### src/rtl/fifo_pkg.sv
// Shared types and helpers for the parametrised synchronous FIFO.
// Optional build macro used by the top: FIFO_FWFT_EN (first-word-fall-through read).
package fifo_pkg;

  // Snapshot of every status flag the FIFO exposes.
  typedef struct packed {
    logic full;
    logic empty;
    logic almost_full;
    logic almost_empty;
    logic overflow;
    logic underflow;
  } fifo_status_t;

  // True when v is a non-zero power of two.
  function automatic bit is_pow2(input int unsigned v);
    return (v != 0) && ((v & (v - 1)) == 0);
  endfunction

  // Pointer width: address bits plus one wrap bit.
  function automatic int ptr_width(input int unsigned depth);
    return $clog2(depth) + 1;
  endfunction

endpackage

### src/rtl/fifo_mem.sv
// DEPTH x WIDTH register array with one synchronous write port and one
// asynchronous read port. Contents are not reset; the control logic never
// exposes a location before it has been written.
module fifo_mem #(
  parameter int WIDTH  = 8,
  parameter int DEPTH  = 16,
  parameter int ADDR_W = $clog2(DEPTH)
) (
  input  logic              clk,
  input  logic              we,
  input  logic [ADDR_W-1:0] waddr,
  input  logic [WIDTH-1:0]  wdata,
  input  logic [ADDR_W-1:0] raddr,
  output logic [WIDTH-1:0]  rdata
);

  logic [WIDTH-1:0] mem_q [DEPTH];
  logic [WIDTH-1:0] mem_d [DEPTH];

  // Next array contents: unchanged except the addressed word on a write.
  always_comb begin
    mem_d = mem_q;
    if (we) begin
      mem_d[waddr] = wdata;
    end
  end

  // Storage update on the rising edge.
  always_ff @(posedge clk) begin
    mem_q <= mem_d;
  end

  assign rdata = mem_q[raddr];

endmodule

### src/rtl/param_sync_fifo.sv
// Single-clock FIFO with occupancy count, programmable almost-full/almost-empty
// thresholds and sticky overflow/underflow flags.
// Build macro FIFO_FWFT_EN: data_out shows the head word combinationally
// (first-word-fall-through); otherwise data_out is registered on each accepted read.
module param_sync_fifo
  import fifo_pkg::*;
#(
  parameter int WIDTH     = 8,
  parameter int DEPTH     = 16,
  parameter int AF_THRESH = DEPTH - 2,
  parameter int AE_THRESH = 2
) (
  input  logic                     clk,
  input  logic                     rst,
  input  logic                     w_en,
  input  logic [WIDTH-1:0]         data_in,
  input  logic                     r_en,
  output logic [WIDTH-1:0]         data_out,
  output logic                     full,
  output logic                     empty,
  output logic                     almost_full,
  output logic                     almost_empty,
  output logic [$clog2(DEPTH):0]   count,
  output logic                     overflow,
  output logic                     underflow,
  input  logic                     clr_err
);

  localparam int ADDR_W = $clog2(DEPTH);
  localparam int PTR_W  = ptr_width(DEPTH);

  localparam logic [PTR_W-1:0] DEPTH_C = PTR_W'(DEPTH);
  localparam logic [PTR_W-1:0] AF_C    = PTR_W'(AF_THRESH);
  localparam logic [PTR_W-1:0] AE_C    = PTR_W'(AE_THRESH);
  localparam logic [PTR_W-1:0] ONE_C   = PTR_W'(1);

  // Reject configurations the pointer/flag arithmetic cannot support.
  if (!is_pow2(DEPTH)) begin : g_chk_pow2
    $error("param_sync_fifo: DEPTH must be a power of two");
  end
  if (DEPTH < 4) begin : g_chk_min_depth
    $error("param_sync_fifo: DEPTH must be at least 4");
  end
  if (!((AE_THRESH > 0) && (AE_THRESH < AF_THRESH) && (AF_THRESH <= DEPTH))) begin : g_chk_thresh
    $error("param_sync_fifo: thresholds must satisfy 0 < AE_THRESH < AF_THRESH <= DEPTH");
  end

  logic [PTR_W-1:0] wr_ptr_q, wr_ptr_d;
  logic [PTR_W-1:0] rd_ptr_q, rd_ptr_d;
  logic [PTR_W-1:0] count_q,  count_d;
  logic             overflow_q,  overflow_d;
  logic             underflow_q, underflow_d;

  logic             rd_acc;
  logic             wr_acc;
  logic             mem_we;
  logic [WIDTH-1:0] mem_rdata;
  fifo_status_t     status;

  fifo_mem #(
    .WIDTH  (WIDTH),
    .DEPTH  (DEPTH),
    .ADDR_W (ADDR_W)
  ) u_mem (
    .clk   (clk),
    .we    (mem_we),
    .waddr (wr_ptr_q[ADDR_W-1:0]),
    .wdata (data_in),
    .raddr (rd_ptr_q[ADDR_W-1:0]),
    .rdata (mem_rdata)
  );

  // Flags decode straight from the registered count so they line up with it.
  always_comb begin
    status              = '0;
    status.full         = (count_q == DEPTH_C);
    status.empty        = (count_q == '0);
    status.almost_full  = (count_q >= AF_C);
    status.almost_empty = (count_q <= AE_C);
    status.overflow     = overflow_q;
    status.underflow    = underflow_q;
  end

  // Accept decisions: a read frees a slot, so a write into a full FIFO is
  // accepted when paired with an accepted read.
  always_comb begin
    rd_acc = r_en && !status.empty;
    wr_acc = w_en && (!status.full || rd_acc);
    mem_we = wr_acc && !rst;
  end

  // Next pointers, occupancy and sticky error flags; reset wipes everything
  // and suppresses any error that the ignored requests would have raised.
  always_comb begin
    wr_ptr_d    = wr_ptr_q;
    rd_ptr_d    = rd_ptr_q;
    count_d     = count_q;
    overflow_d  = overflow_q;
    underflow_d = underflow_q;

    if (rst) begin
      wr_ptr_d    = '0;
      rd_ptr_d    = '0;
      count_d     = '0;
      overflow_d  = 1'b0;
      underflow_d = 1'b0;
    end else begin
      if (wr_acc) begin
        wr_ptr_d = wr_ptr_q + ONE_C;
      end
      if (rd_acc) begin
        rd_ptr_d = rd_ptr_q + ONE_C;
      end
      case ({wr_acc, rd_acc})
        2'b10:   count_d = count_q + ONE_C;
        2'b01:   count_d = count_q - ONE_C;
        default: count_d = count_q;
      endcase
      if (clr_err) begin
        overflow_d  = 1'b0;
        underflow_d = 1'b0;
      end
      if (w_en && !wr_acc) begin
        overflow_d = 1'b1;
      end
      if (r_en && !rd_acc) begin
        underflow_d = 1'b1;
      end
    end
  end

  // Control state register.
  always_ff @(posedge clk) begin
    wr_ptr_q    <= wr_ptr_d;
    rd_ptr_q    <= rd_ptr_d;
    count_q     <= count_d;
    overflow_q  <= overflow_d;
    underflow_q <= underflow_d;
  end

`ifdef FIFO_FWFT_EN
  assign data_out = mem_rdata;
`else
  logic [WIDTH-1:0] data_out_q, data_out_d;

  // Capture the head word on each accepted read, otherwise hold.
  always_comb begin
    data_out_d = data_out_q;
    if (rst) begin
      data_out_d = '0;
    end else if (rd_acc) begin
      data_out_d = mem_rdata;
    end
  end

  // Registered read data.
  always_ff @(posedge clk) begin
    data_out_q <= data_out_d;
  end

  assign data_out = data_out_q;
`endif

  assign full         = status.full;
  assign empty        = status.empty;
  assign almost_full  = status.almost_full;
  assign almost_empty = status.almost_empty;
  assign overflow     = status.overflow;
  assign underflow    = status.underflow;
  assign count        = count_q;

  // The wrap-bit pointer distance must always equal the tracked occupancy.
  a_count_matches_ptrs : assert property (@(posedge clk) disable iff (rst)
    count_q == (wr_ptr_q - rd_ptr_q));

endmodule

### config.mk
export PLATFORM = asap7
export DESIGN_NAME = param_sync_fifo
export DESIGN_NICKNAME = d
export VERILOG_FILES = /design/src/rtl/fifo_pkg.sv /design/src/rtl/fifo_mem.sv /design/src/rtl/param_sync_fifo.sv
export SDC_FILE = /design/constraint.sdc
export NUM_CORES = 1
export LEC_CHECK = 0
export ABC_AREA = 1
export BUFFER_PORTS_ARGS = -buffer_cell BUFx4_ASAP7_75t_R
export CORE_MARGIN = 0.5
export CORE_UTILIZATION = 30
export CORNER = BC
export CTS_CLUSTER_SIZE = 30
export DETAILED_ROUTE_END_ITERATION = 10
export GPL_ROUTABILITY_DRIVEN = 1
export GPL_TIMING_DRIVEN = 0
export PLACE_DENSITY_LB_ADDON = 0.25
export SYNTH_ARGS = -nofsm -noshare
export SYNTH_HDL_FRONTEND = slang
export SYNTH_SLANG_ARGS = --single-unit
### constraint.sdc
# times in ps, capacitances in fF
create_clock -name clk -period 420 [get_ports clk]
set_input_delay 21 -clock clk [delete_from_list [all_inputs] [get_ports clk]]
set_output_delay 21 -clock clk [all_outputs]
set_load 0.5 [all_outputs]
Word level (Yosys, flattened, before mapping):

Index checks and enable logic that the tools add are counted.

* register bits: 153
* input port bits: 13
* output and inout port bits: 19
* logic and storage cells: 62

* add/subtract/negate cells: 4
* order comparisons: 5
* equal/unequal tests: 3
* multiplexer cells: 10
* bitwise logic cells: 2
* reduce and logical (&&, ||, !) cells: 16

Operators with widths (count)
* 128-bit bitwise mux: 1
* 8-bit binary-select mux with 4-bit select: 1
* 8-bit demux with 4-bit select: 1
* 8-bit two-way mux: 3
* 5-bit by 1-bit adder with 5-bit output, second input constant: 3
* 5-bit greater-or-equal comparator, second input constant: 2
* 4-bit NOT with 5-bit output: 2
* 5-bit one-hot mux with 2 select lines: 1
* 1-bit logical AND: 6
* 2-bit nonzero test: 3
* 5-bit == test, second input constant: 1
* 5-bit by 4-bit greater-or-equal comparator with 1-bit output, second input constant: 1
* 5-bit by 2-bit <= comparator with 1-bit output, second input constant: 1
* 1-bit logical NOT: 5
* 5-bit logical NOT: 1
* 5-bit by 1-bit < comparator with 1-bit output, second input constant: 1
* 5-bit by 1-bit subtractor with 5-bit output, second input constant: 1
* 1-bit two-way mux: 3
* 2-bit by 1-bit == test with 1-bit output, second input constant: 1
* 2-bit == test, second input constant: 1
* 1-bit logical OR: 1

Depth between registers and ports, before layout:

Gate-level depths: netlist of run 1.

* depth after elaboration: 8
* mapped depth: 15
* mapped depth without buffers: 12

Hierarchy:

A second synthesis of run 1 with hierarchy kept.

* cell total of the unflattened synthesis: 859
* area, all modules: 113.170 um^2

By module, submodules not included
* fifo_mem: times used 1, cells an instance 713, area each 95.266 um^2, sequential area each 37.325 um^2
* param_sync_fifo: times used 1, cells an instance 146, area each 17.904 um^2, sequential area each 6.707 um^2

Worst setup path after synthesis of run 1:

No wires, ideal clock.

* path type: register to register
* start: register count_q[2], in the netlist count[2]
* end: register count_q[3], in the netlist count[3]
* setup time: 15.3 ps
* arrival time: 286.2 ps
* setup slack: 118.5 ps
* cell stages (with the launch flop): 15
* path buffers: 2
* clock period less this slack: 301.5 ps
* cells stage by stage: DFFHQNx1 -> NAND3x1 -> OAI21x1 -> BUFx2 -> BUFx3 -> NOR2x1 -> FAx1 -> INVx1 -> FAx1 -> INVx1 -> OAI21x1 -> NAND2x1 -> NAND2x1 -> AND2x2 -> NOR2x1

* cells in the longest elaborated chain, start to end: 7
* elaborated cells between the ends (all ways): 13

Ends and longest elaborated chain
* start: declaration: RTL line param_sync_fifo.sv:50 `logic [PTR_W-1:0] count_q, count_d;`
* start signal: assignment: RTL line param_sync_fifo.sv:136 `count_q <= count_d;`
* 5-bit logical NOT: RTL line param_sync_fifo.sv:77 `status.empty = (count_q == '0);`
* 1-bit logical NOT: RTL line param_sync_fifo.sv:87 `rd_acc = r_en && !status.empty;`
* 1-bit logical AND: RTL line param_sync_fifo.sv:87
* 1-bit logical OR: RTL line param_sync_fifo.sv:88 `wr_acc = w_en && (!status.full || rd_acc);`
* 1-bit logical AND: RTL line param_sync_fifo.sv:88
* 2-bit by 1-bit == test with 1-bit output or 2-bit == test (tied branches): RTL line param_sync_fifo.sv:114 `case ({wr_acc, rd_acc})`
* 5-bit one-hot mux with 2 select lines or 2-bit nonzero test (tied branches)

Several ways; a longest one is shown, not always the timed one.
A chain may end at the register's enable or synchronous reset.

Final worst setup path of run 1:

Same ends and word-level chain as after synthesis.

==> flow_summary.ini, run 1 <==
[timing]
rsz0062_at_grt = no
slew_violations = 0
fmax_mhz = 3140
skew_ps = 7.50
max_slew.worst_pin.slew_ps = 89.4
period_share = 0.758
setup_tns_ps = 0
min_period_ps = 318
relSlewSlack = 0.721
setup_ws_ps = 102
hold_viol = 0
finalSetupViolations = 0

[floorplanning]
ios = 32
core_area_um2 = 400
dieArea_um2 = 445
fp.dieH_um = 21.1
rows = 74
start_util = 0.302
die_w_um = 21.1

[detailed_routing]
drt_iter0_markers = 80
m2_length_mm = 1.27
first_pass_iters = 2
antenna_left = 0
via_count = 8158
via_per_inst = 6.95
wire_per_inst_um = 2.52
m3_length_mm = 1.50
wl_m4_um = 163
totalWireLength_mm = 2.95
drc = 0

[yosys]
synthXorXnorAreaFrac = 0.00133
ys_top_cells_by_area = DFFHQNx1, OAI21x1, AO21x1, INVx1, AOI21x1
avgSynthCellArea_um2 = 0.127
yosysTopAreaCell = DFFHQNx1
syn_area_um2 = 121
synth_top_area_frac = 0.364
synth-seq-cells = 151
synth_compound_area_frac = 0.401
synth_comb_area_leader = compound AO/OA/AOI/OAI gates
synth-simple-area-share = 0.0979
seq_area_frac_synth = 0.364
ys_types = 27
synth_fa_ha_area_frac = 0.00337
ys.flop_type = DFFHQNx1
synth_warnings = 1
syn_inst = 953
synthesis.nets = 968
synth.most_common_cell = OAI21x1
synth.top_cells.by_count = OAI21x1, INVx1, DFFHQNx1
async_reset_ff_frac = 0

[outcome]
status = completed

[cts]
cts_setup_buffers = 0
h-tree-depth = 4
numCtsBuffers = 17
cts_root_buffer = BUFx4
clock_sinks = 151
clk_latency_ps = 68
cts_tree = built
hold_buffers = 11
clockBufferDepth = 2
cts-resized-gates = 0
path_clk_slew_ps = 15

[setup_path]
max_stage_delay_ps = 51
crit_fanout = 10
crit_chain = NAND3x1 -> OAI21x1 -> BUFx2 -> BUFx3 -> NOR2x1 -> FAx1 -> INVx1 -> FAx1 -> INVx1 -> OAI21x1 -> NAND2x1 -> NAND2x1 -> AND2x2 -> NOR2x1
cp_slowest_cell = DFFHQNx1
cp-start-kind = flop
critPathCaptureType = flop
path_class = flop to flop
cp.arrival_ps = 374
worstReg2RegStart = count[2]
crit_end = count[3]
worst_r2r_path_depth = 14
regToRegSetupSlack_ps = 102
reg2reg_to = count[3]
startpoint = count[2]
crit_required_ps = 475

[power_and_ir_drop]
total_leakage_power_nw = 88.0
irDropWorstVdd_uv = 4280
totalPowerFinal_w = 0.00193
power.density_nw_per_um2 = 14300

[finish]
diodes = 0
syn_to_final_growth_pct = 11.8
fin_cells = 1174
nets = 1028
drive_gt1_frac = 0.203

[global_route]
grt.total_usage = 0.0837
overflow = 0
grt_pass1_vias = 7317
grt_pass1_wl_mm = 4.35
grt_max_degree = 17

[place]
post-place-ws_ps = 97.7
dp_hpwl_mm = 2.15
gp_congestion = 0.567
portBuffers = 30
dp_cells = 1131

[flow_run]
cap_viol_max_count = 0

[min_path]
holdPathStages = 3
worstHoldPathType = input port to flop
-- worst min-delay path by stage --
stage               startpoint         endpoint  slack (ps)
2_1_floorplan          clr_err         overflow          31
3_3_place_gp   u_mem.mem_q[24]  u_mem.mem_q[24]          42
3_5_place_dp   u_mem.mem_q[14]  u_mem.mem_q[14]          42
4_1_cts                    rst      rd_ptr_q[0]        0.06
5_1_grt             data_in[5]  u_mem.mem_q[37]         0.2
6_report            data_in[1]  u_mem.mem_q[25]           1
-- layer usage --
layer / GRT usage / share of wire
M2: 0.200 / 0.43
M3: 0.174 / 0.51
M4: 0.0180 / 0.055
M5: 0.0138 / 0.010
M6: 0 / 0
M7: 0 / 0
-- state kept, by name, indices dropped and copies added, names as in the netlist --
register / cells
underflow: 1
count: 5
data_out: 8
wr_ptr_q: 4
rd_ptr_q: 4
u_mem.mem_q: 128
overflow: 1
-- cell usage in the layout (no fill, tap or decap), types with 8 or more instances in the layout --
cell / count
NOR2x1: 33
NAND3x1: 10
AO21x1: 109
AO221x1: 8
BUFx12f: 12
BUFx3: 14
NAND2x1: 25
OAI21x1: 263
BUFx10: 16
BUFx2: 48
DFFHQNx1: 151
AOI21x1: 40
AND2x2: 11
OA21x2: 23
NAND2x2: 19
INVx1: 168
BUFx4: 31
-- per-stage QoR --
| stage | utilization | hold WS, ps | area [um2] |
|---|---|---|---|
| after floorplan | - | 30.7 | 121 |
| after global placement | 0.321 | 41.5 | 128 |
| after detailed placement | 0.321 | 41.8 | 128 |
| final | 0.338 | 1.42 | 135 |
| after CTS | 0.338 | 0.0567 | 135 |
| after global routing | 0.338 | 0.157 | 135 |
-- power by group --
group / switching (W) / internal, W / leakage [nW]
clock: 0.000271 / 0.000287 / 5.00
sequential: 0.0000421 / 0.000661 / 24.6
combinational: 0.000389 / 0.000284 / 58.4
-- worst max-delay path, delay by kind of cell, from the launching register on --
family / cells / cell delay, ps
compound gates: 2 / 29
fa+ha+maj: 2 / 40
buf+inv: 4 / 88
flops: 1 / 51
simple gates: 6 / 97
-- layout make-up --
class | instances | area [um2]
Clock inverter | 14 | 2.25
Multi-Input combinational cell | 558 | 60.9
Tap cell | 148 | 4.32
Inverter | 175 | 8.12
Timing Repair Buffer | 41 | 3.86
Fill cell | 1920 | 265
Sequential cell | 151 | 44.0
Clock buffer | 18 | 3.81
Buffer | 69 | 7.95
-- logic make-up (layout without fill, tap and decap cells) --
family                     after synthesis  count (layout)
adders and majority gates                2               2
and+or+nand+nor                        111             111
AOI/OAI and AO/OA                      444             444
buffers and inverters                  244             317
xor gates and xnor gates                 1               1
DFF                                    151             151
(Power assumes the default switching activity.)
==> run 2, diff against run 1 <==
--- a/config.mk
+++ b/config.mk
@@ -5,7 +5,7 @@
 export SDC_FILE = /design/constraint.sdc
 export NUM_CORES = 1
 export LEC_CHECK = 0
-export ABC_AREA = 1
+export ABC_AREA = 0
 export BUFFER_PORTS_ARGS = -buffer_cell BUFx4_ASAP7_75t_R
 export CORE_MARGIN = 0.5
 export CORE_UTILIZATION = 30
==> constraint.sdc (replaced) <==
# times in ps, capacitances in fF
create_clock -name clk -period 290 [get_ports clk]
set_input_delay 14.5 -clock clk [delete_from_list [all_inputs] [get_ports clk]]
set_output_delay 14.5 -clock clk [all_outputs]
set_load 0.5 [all_outputs]
==> flow_summary.ini, run 2 <==
[detailed_routing]
first_pass_iters = 4
via_per_inst = 7.05
wire_per_inst_um = 2.49
antenna_left = 0
via_count = 7200
drt_iter0_markers = 104
drc = 0
totalWireLength_mm = 2.54

[yosys]
ys.flop_type = DFFHQNx1
synth_warnings = 1
synth-seq-cells = 151
async_reset_ff_frac = 0
seq_area_frac_synth = 0.417
synth_top_area_frac = 0.417
synthesis.nets = 811
synth.most_common_cell = NAND2x1
avgSynthCellArea_um2 = 0.133
syn_area_um2 = 106
ys_types = 32
ys_top_cells_by_area = DFFHQNx1, NAND2x1, OA21x2, OA211x2, AO21x1
yosysTopAreaCell = DFFHQNx1
synth.top_cells.by_count = NAND2x1, DFFHQNx1, OA21x2
syn_inst = 796

[finish]
largest_reg_flops = 128
final_util = 0.349
drive_gt1_frac = 0.426
fin_cells = 1021
fillers = 1672
final_common_cell = NAND2x1
diodes = 0
layout_common_cells = NAND2x1, DFFHQNx1, OA21x2, INVx1, BUFx2
top_register = u_mem.mem_q
nets = 886
syn_to_final_growth_pct = 15.1

[cts]
h-tree-depth = 4
cts_root_buffer = BUFx4
cts_setup_buffers = 0
clockBufferDepth = 2
cts-resized-gates = 0
clk_latency_ps = 64
hold_buffers = 26
clock_sinks = 151
path_clk_slew_ps = 13
numCtsBuffers = 17
cts_tree = built

[min_path]
worstHoldPathType = input port to flop
min_from = data_in[4]
whs_endpoint = u_mem.mem_q[108]
holdPathStages = 4

[setup_path]
cp-start-kind = flop
regToRegSetupSlack_ps = 19
critPathCaptureType = flop
crit_fanout = 6
path_class = flop to flop
reg2reg_to = count[3]
worstReg2RegStart = count[3]
crit_required_ps = 347
cp.arrival_ps = 327
worst_r2r_path_depth = 11

[place]
dp_cells = 964
portBuffers = 30
dp_hpwl_mm = 1.72
gp_congestion = 0.563

[timing]
max_slew.worst_pin.slew_ps = 72.8
min_period_ps = 271
skew_ps = 4.70
setup_tns_ps = 0
slew_violations = 0
period_share = 0.933
finalSetupViolations = 0
rsz0062_at_grt = no
relSlewSlack = 0.772
fmax_mhz = 3700
hold_viol = 0

[floorplanning]
dieArea_um2 = 390
start_util = 0.303
die_w_um = 19.8
core_area_um2 = 348
rows = 69
ios = 32
fp.dieH_um = 19.8

[power_and_ir_drop]
total_leakage_power_nw = 84.8
irDropWorstVdd_uv = 6180
power.density_nw_per_um2 = 24800

[global_route]
grt_max_degree = 17
grt.total_usage = 0.0802
grt_pass1_wl_mm = 3.74
overflow = 0
grt_pass1_vias = 6371

[flow_run]
cap_viol_max_count = 0

[outcome]
status = completed
==> run 2: power by group <==
| group | switching (W) | internal, W |
|---|---|---|
| sequential | 0.000102 | 0.00101 |
| clock | 0.000333 | 0.000666 |
| combinational | 0.000410 | 0.000496 |
| total | 0.000844 | 0.00217 |
==> run 2: layout make-up <==
class                   instances  area (um2)  share of cell area
plain buffers                  69        6.87              0.0565
inverters                      63        2.78              0.0229
multi-input cells             513        51.8               0.427
flip-flops and latches        151        44.0               0.362
well taps                     138        4.02              0.0331
clock buffers                  27        6.65              0.0547
clock inverters                 4       0.321             0.00264
repair buffers                 56        4.96              0.0408
==> run 2: logic make-up (layout without fill, tap and decap cells) <==
logic type | count (synthesis) | after routing | synth area share
AND/OR/NAND/NOR | 266 | 266 | 0.226
adder cells (fa/ha/maj) | 2 | 2 | 0.00387
buffers and inverters | 132 | 219 | 0.0915
flip-flops | 151 | 151 | 0.417
AO/OA/AOI/OAI | 239 | 239 | 0.252
XOR/XNOR | 6 | 6 | 0.00926
==> run 2: stage by stage <==
stage | hold slack (ps) | area, um2 | total power [W] | setup WS, ps
after floorplan | 18.1 | 106 | 0.00183 | 29.3
after global placement | 41.5 | 113 | 0.00203 | 16.9
after detailed placement | 41.8 | 113 | 0.00203 | 15.7
after CTS | 2.46 | 121 | 0.00303 | 20.6
after global routing | 2.63 | 121 | 0.00310 | 10.4
final | 4.33 | 121 | 0.00302 | 19.5
==> run 2: critical path: stages, from the launching register on <==
cell and delay (ps):
DFFHQNx1 52, AND5x2 37, OR3x2 31, INVx2 13
FAx1 15, INVx1 15, FAx1 18, INVx1 9
OA21x2 16, AO32x1 20, XNOR2x2 22, AND2x2 14
==> run 2: worst max path at each step <==
stage | to | cells past startpoint | startpoint | slack, ps
floorplan | count[3] | 11 | count[3] | 29
global placement | count[3] | 11 | count[3] | 17
detailed placement | count[3] | 11 | count[3] | 16
CTS | count[3] | 11 | count[3] | 21
global route | count[3] | 11 | count[3] | 10
finish | count[3] | 11 | count[3] | 19
==> run 2: per-layer routing <==
layer / vias to the layer above / GRT usage / wire [um]
M5: 0 / 0.0138 / 29
M6: 0 / 0 / 0
M1: 2824 / - / -
M3: 254 / 0.158 / 1220
M7: - / 0 / 0
M2: 4087 / 0.200 / 1140
M4: 35 / 0.0183 / 145
==> run 3, diff against run 2 <==
--- a/config.mk
+++ b/config.mk
@@ -8,7 +8,7 @@
 export ABC_AREA = 0
 export BUFFER_PORTS_ARGS = -buffer_cell BUFx4_ASAP7_75t_R
 export CORE_MARGIN = 0.5
-export CORE_UTILIZATION = 30
+export CORE_UTILIZATION = 56
 export CORNER = BC
 export CTS_CLUSTER_SIZE = 30
 export DETAILED_ROUTE_END_ITERATION = 10
==> flow_summary.ini, run 3 (synthesized netlist as in run 2, its figures left out) <==
[timing]
finalSetupViolations = 0
relSlewSlack = 0.780
min_period_ps = 272
setup_ws_ps = 18.4
fmax_mhz = 3680
setup_tns_ps = 0
rsz0062_at_grt = no
slew_violations = 0
hold_viol = 0
timing.hold.ws_ps = 1.36
skew_ps = 4.23
period_share = 0.937
max_slew.worst_pin.slew_ps = 70.2

[power_and_ir_drop]
power.density_nw_per_um2 = 24000
irDropWorstVdd_uv = 6580
total_leakage_power_nw = 83.6

[floorplanning]
dieArea_um2 = 217
die_w_um = 14.7
core_area_um2 = 184
ios = 32
fp.dieH_um = 14.7
rows = 50
start_util = 0.572

[min_path]
holdPathStages = 4
worstHoldPathType = input port to flop

[finish]
nets = 885
drive_gt1_frac = 0.425
syn_to_final_growth_pct = 13.0
fillers = 931
largest_reg_flops = 128
top_register = u_mem.mem_q
final_common_cell = NAND2x1
diodes = 0
layout_common_cells = NAND2x1, DFFHQNx1, OA21x2, INVx1, BUFx2

[cts]
clockBufferDepth = 2
cts-resized-gates = 0
h-tree-depth = 4
cts_root_buffer = BUFx4
path_clk_slew_ps = 12
cts_setup_buffers = 0
clock_sinks = 151
numCtsBuffers = 17
hold_buffers = 25
cts_tree = built
clk_latency_ps = 63

[detailed_routing]
via_per_inst = 7.43
drc = 0
wire_per_inst_um = 2.30
totalWireLength_mm = 2.26
via_count = 7298
antenna_left = 0
first_pass_iters = 4
drt_iter0_markers = 223

[global_route]
use_m2 = 0.307
grt_pass1_vias = 6654
grt.total_usage = 0.132
grt_util_m4 = 0.0256
grt_pass1_wl_mm = 3.46
grt_max_degree = 17
overflow = 0
grt.busiest_layer = M2
gr-usage-m3 = 0.279

[place]
gp_congestion = 0.636
post-place-ws_ps = 15.4
portBuffers = 30
dp_hpwl_mm = 1.59

[setup_path]
worst_r2r_path_depth = 11
critPathCaptureType = flop
cp.arrival_ps = 328
cp-start-kind = flop
path_class = flop to flop
crit_required_ps = 346
crit_fanout = 6

[outcome]
status = completed

[flow_run]
cap_viol_max_count = 0
run 3: changes by cell type in the layout (fill, tap and decap cells not counted), sizes merged:
cell	before	now
BUF	152	148
INV	67	70
run 3: cell type report:
cell class	count	area, um2	share of cell area
Buffer	69	6.87	0.0576
Inverter	63	2.78	0.0234
Clock inverter	7	0.583	0.00489
Clock buffer	24	5.34	0.0447
Sequential cell	151	44.0	0.369
Tap cell	100	2.92	0.0245
Timing Repair Buffer	55	4.88	0.0410
Multi-Input combinational cell	513	51.8	0.435
run 3: metrics by stage:
| step | total power (W) | cell area (um2) | util | std cells |
|---|---|---|---|---|
| 2_1_floorplan | 0.00183 | 106 | - | 796 |
| 3_3_place_gp | 0.00201 | 112 | 0.605 | 926 |
| 3_5_place_dp | 0.00202 | 112 | 0.605 | 926 |
| 4_1_cts | 0.00287 | 119 | 0.647 | 982 |
| 5_1_grt | 0.00293 | 119 | 0.647 | 982 |
| 6_report | 0.00287 | 119 | 0.647 | 982 |
run 3: worst max-delay path, cell delays in order (launching register included):
cell	delay, ps
DFFHQNx1	53
AND5x2	37
OR3x2	31
INVx2	13
FAx1	15
INVx1	16
FAx1	18
INVx1	9
OA21x2	16
AO32x1	19
XNOR2x2	22
AND2x2	14
run 3: final timing paths:
path / end / startpoint / slack [ps]
max: count[3] / count[3] / 18
min: overflow / w_en / 1
max reg2reg: count[3] / count[3] / 18
min reg2reg: u_mem.mem_q[76] / u_mem.mem_q[76] / 44
run 3: power by group:
| group | total, W | internal (W) | switching [W] |
|---|---|---|---|
| combinational | 0.000892 | 0.000492 | 0.000400 |
| clock | 0.000857 | 0.000536 | 0.000322 |
| sequential | 0.00112 | 0.00101 | 0.000104 |
| total | 0.00287 | 0.00204 | 0.000826 |
run 3: routing by layer:
metal	vias up	wire, um
M7	-	0
M6	0	0
M5	0	31
M4	35	220
M3	413	1160
M2	4030	848
M1	2820	-
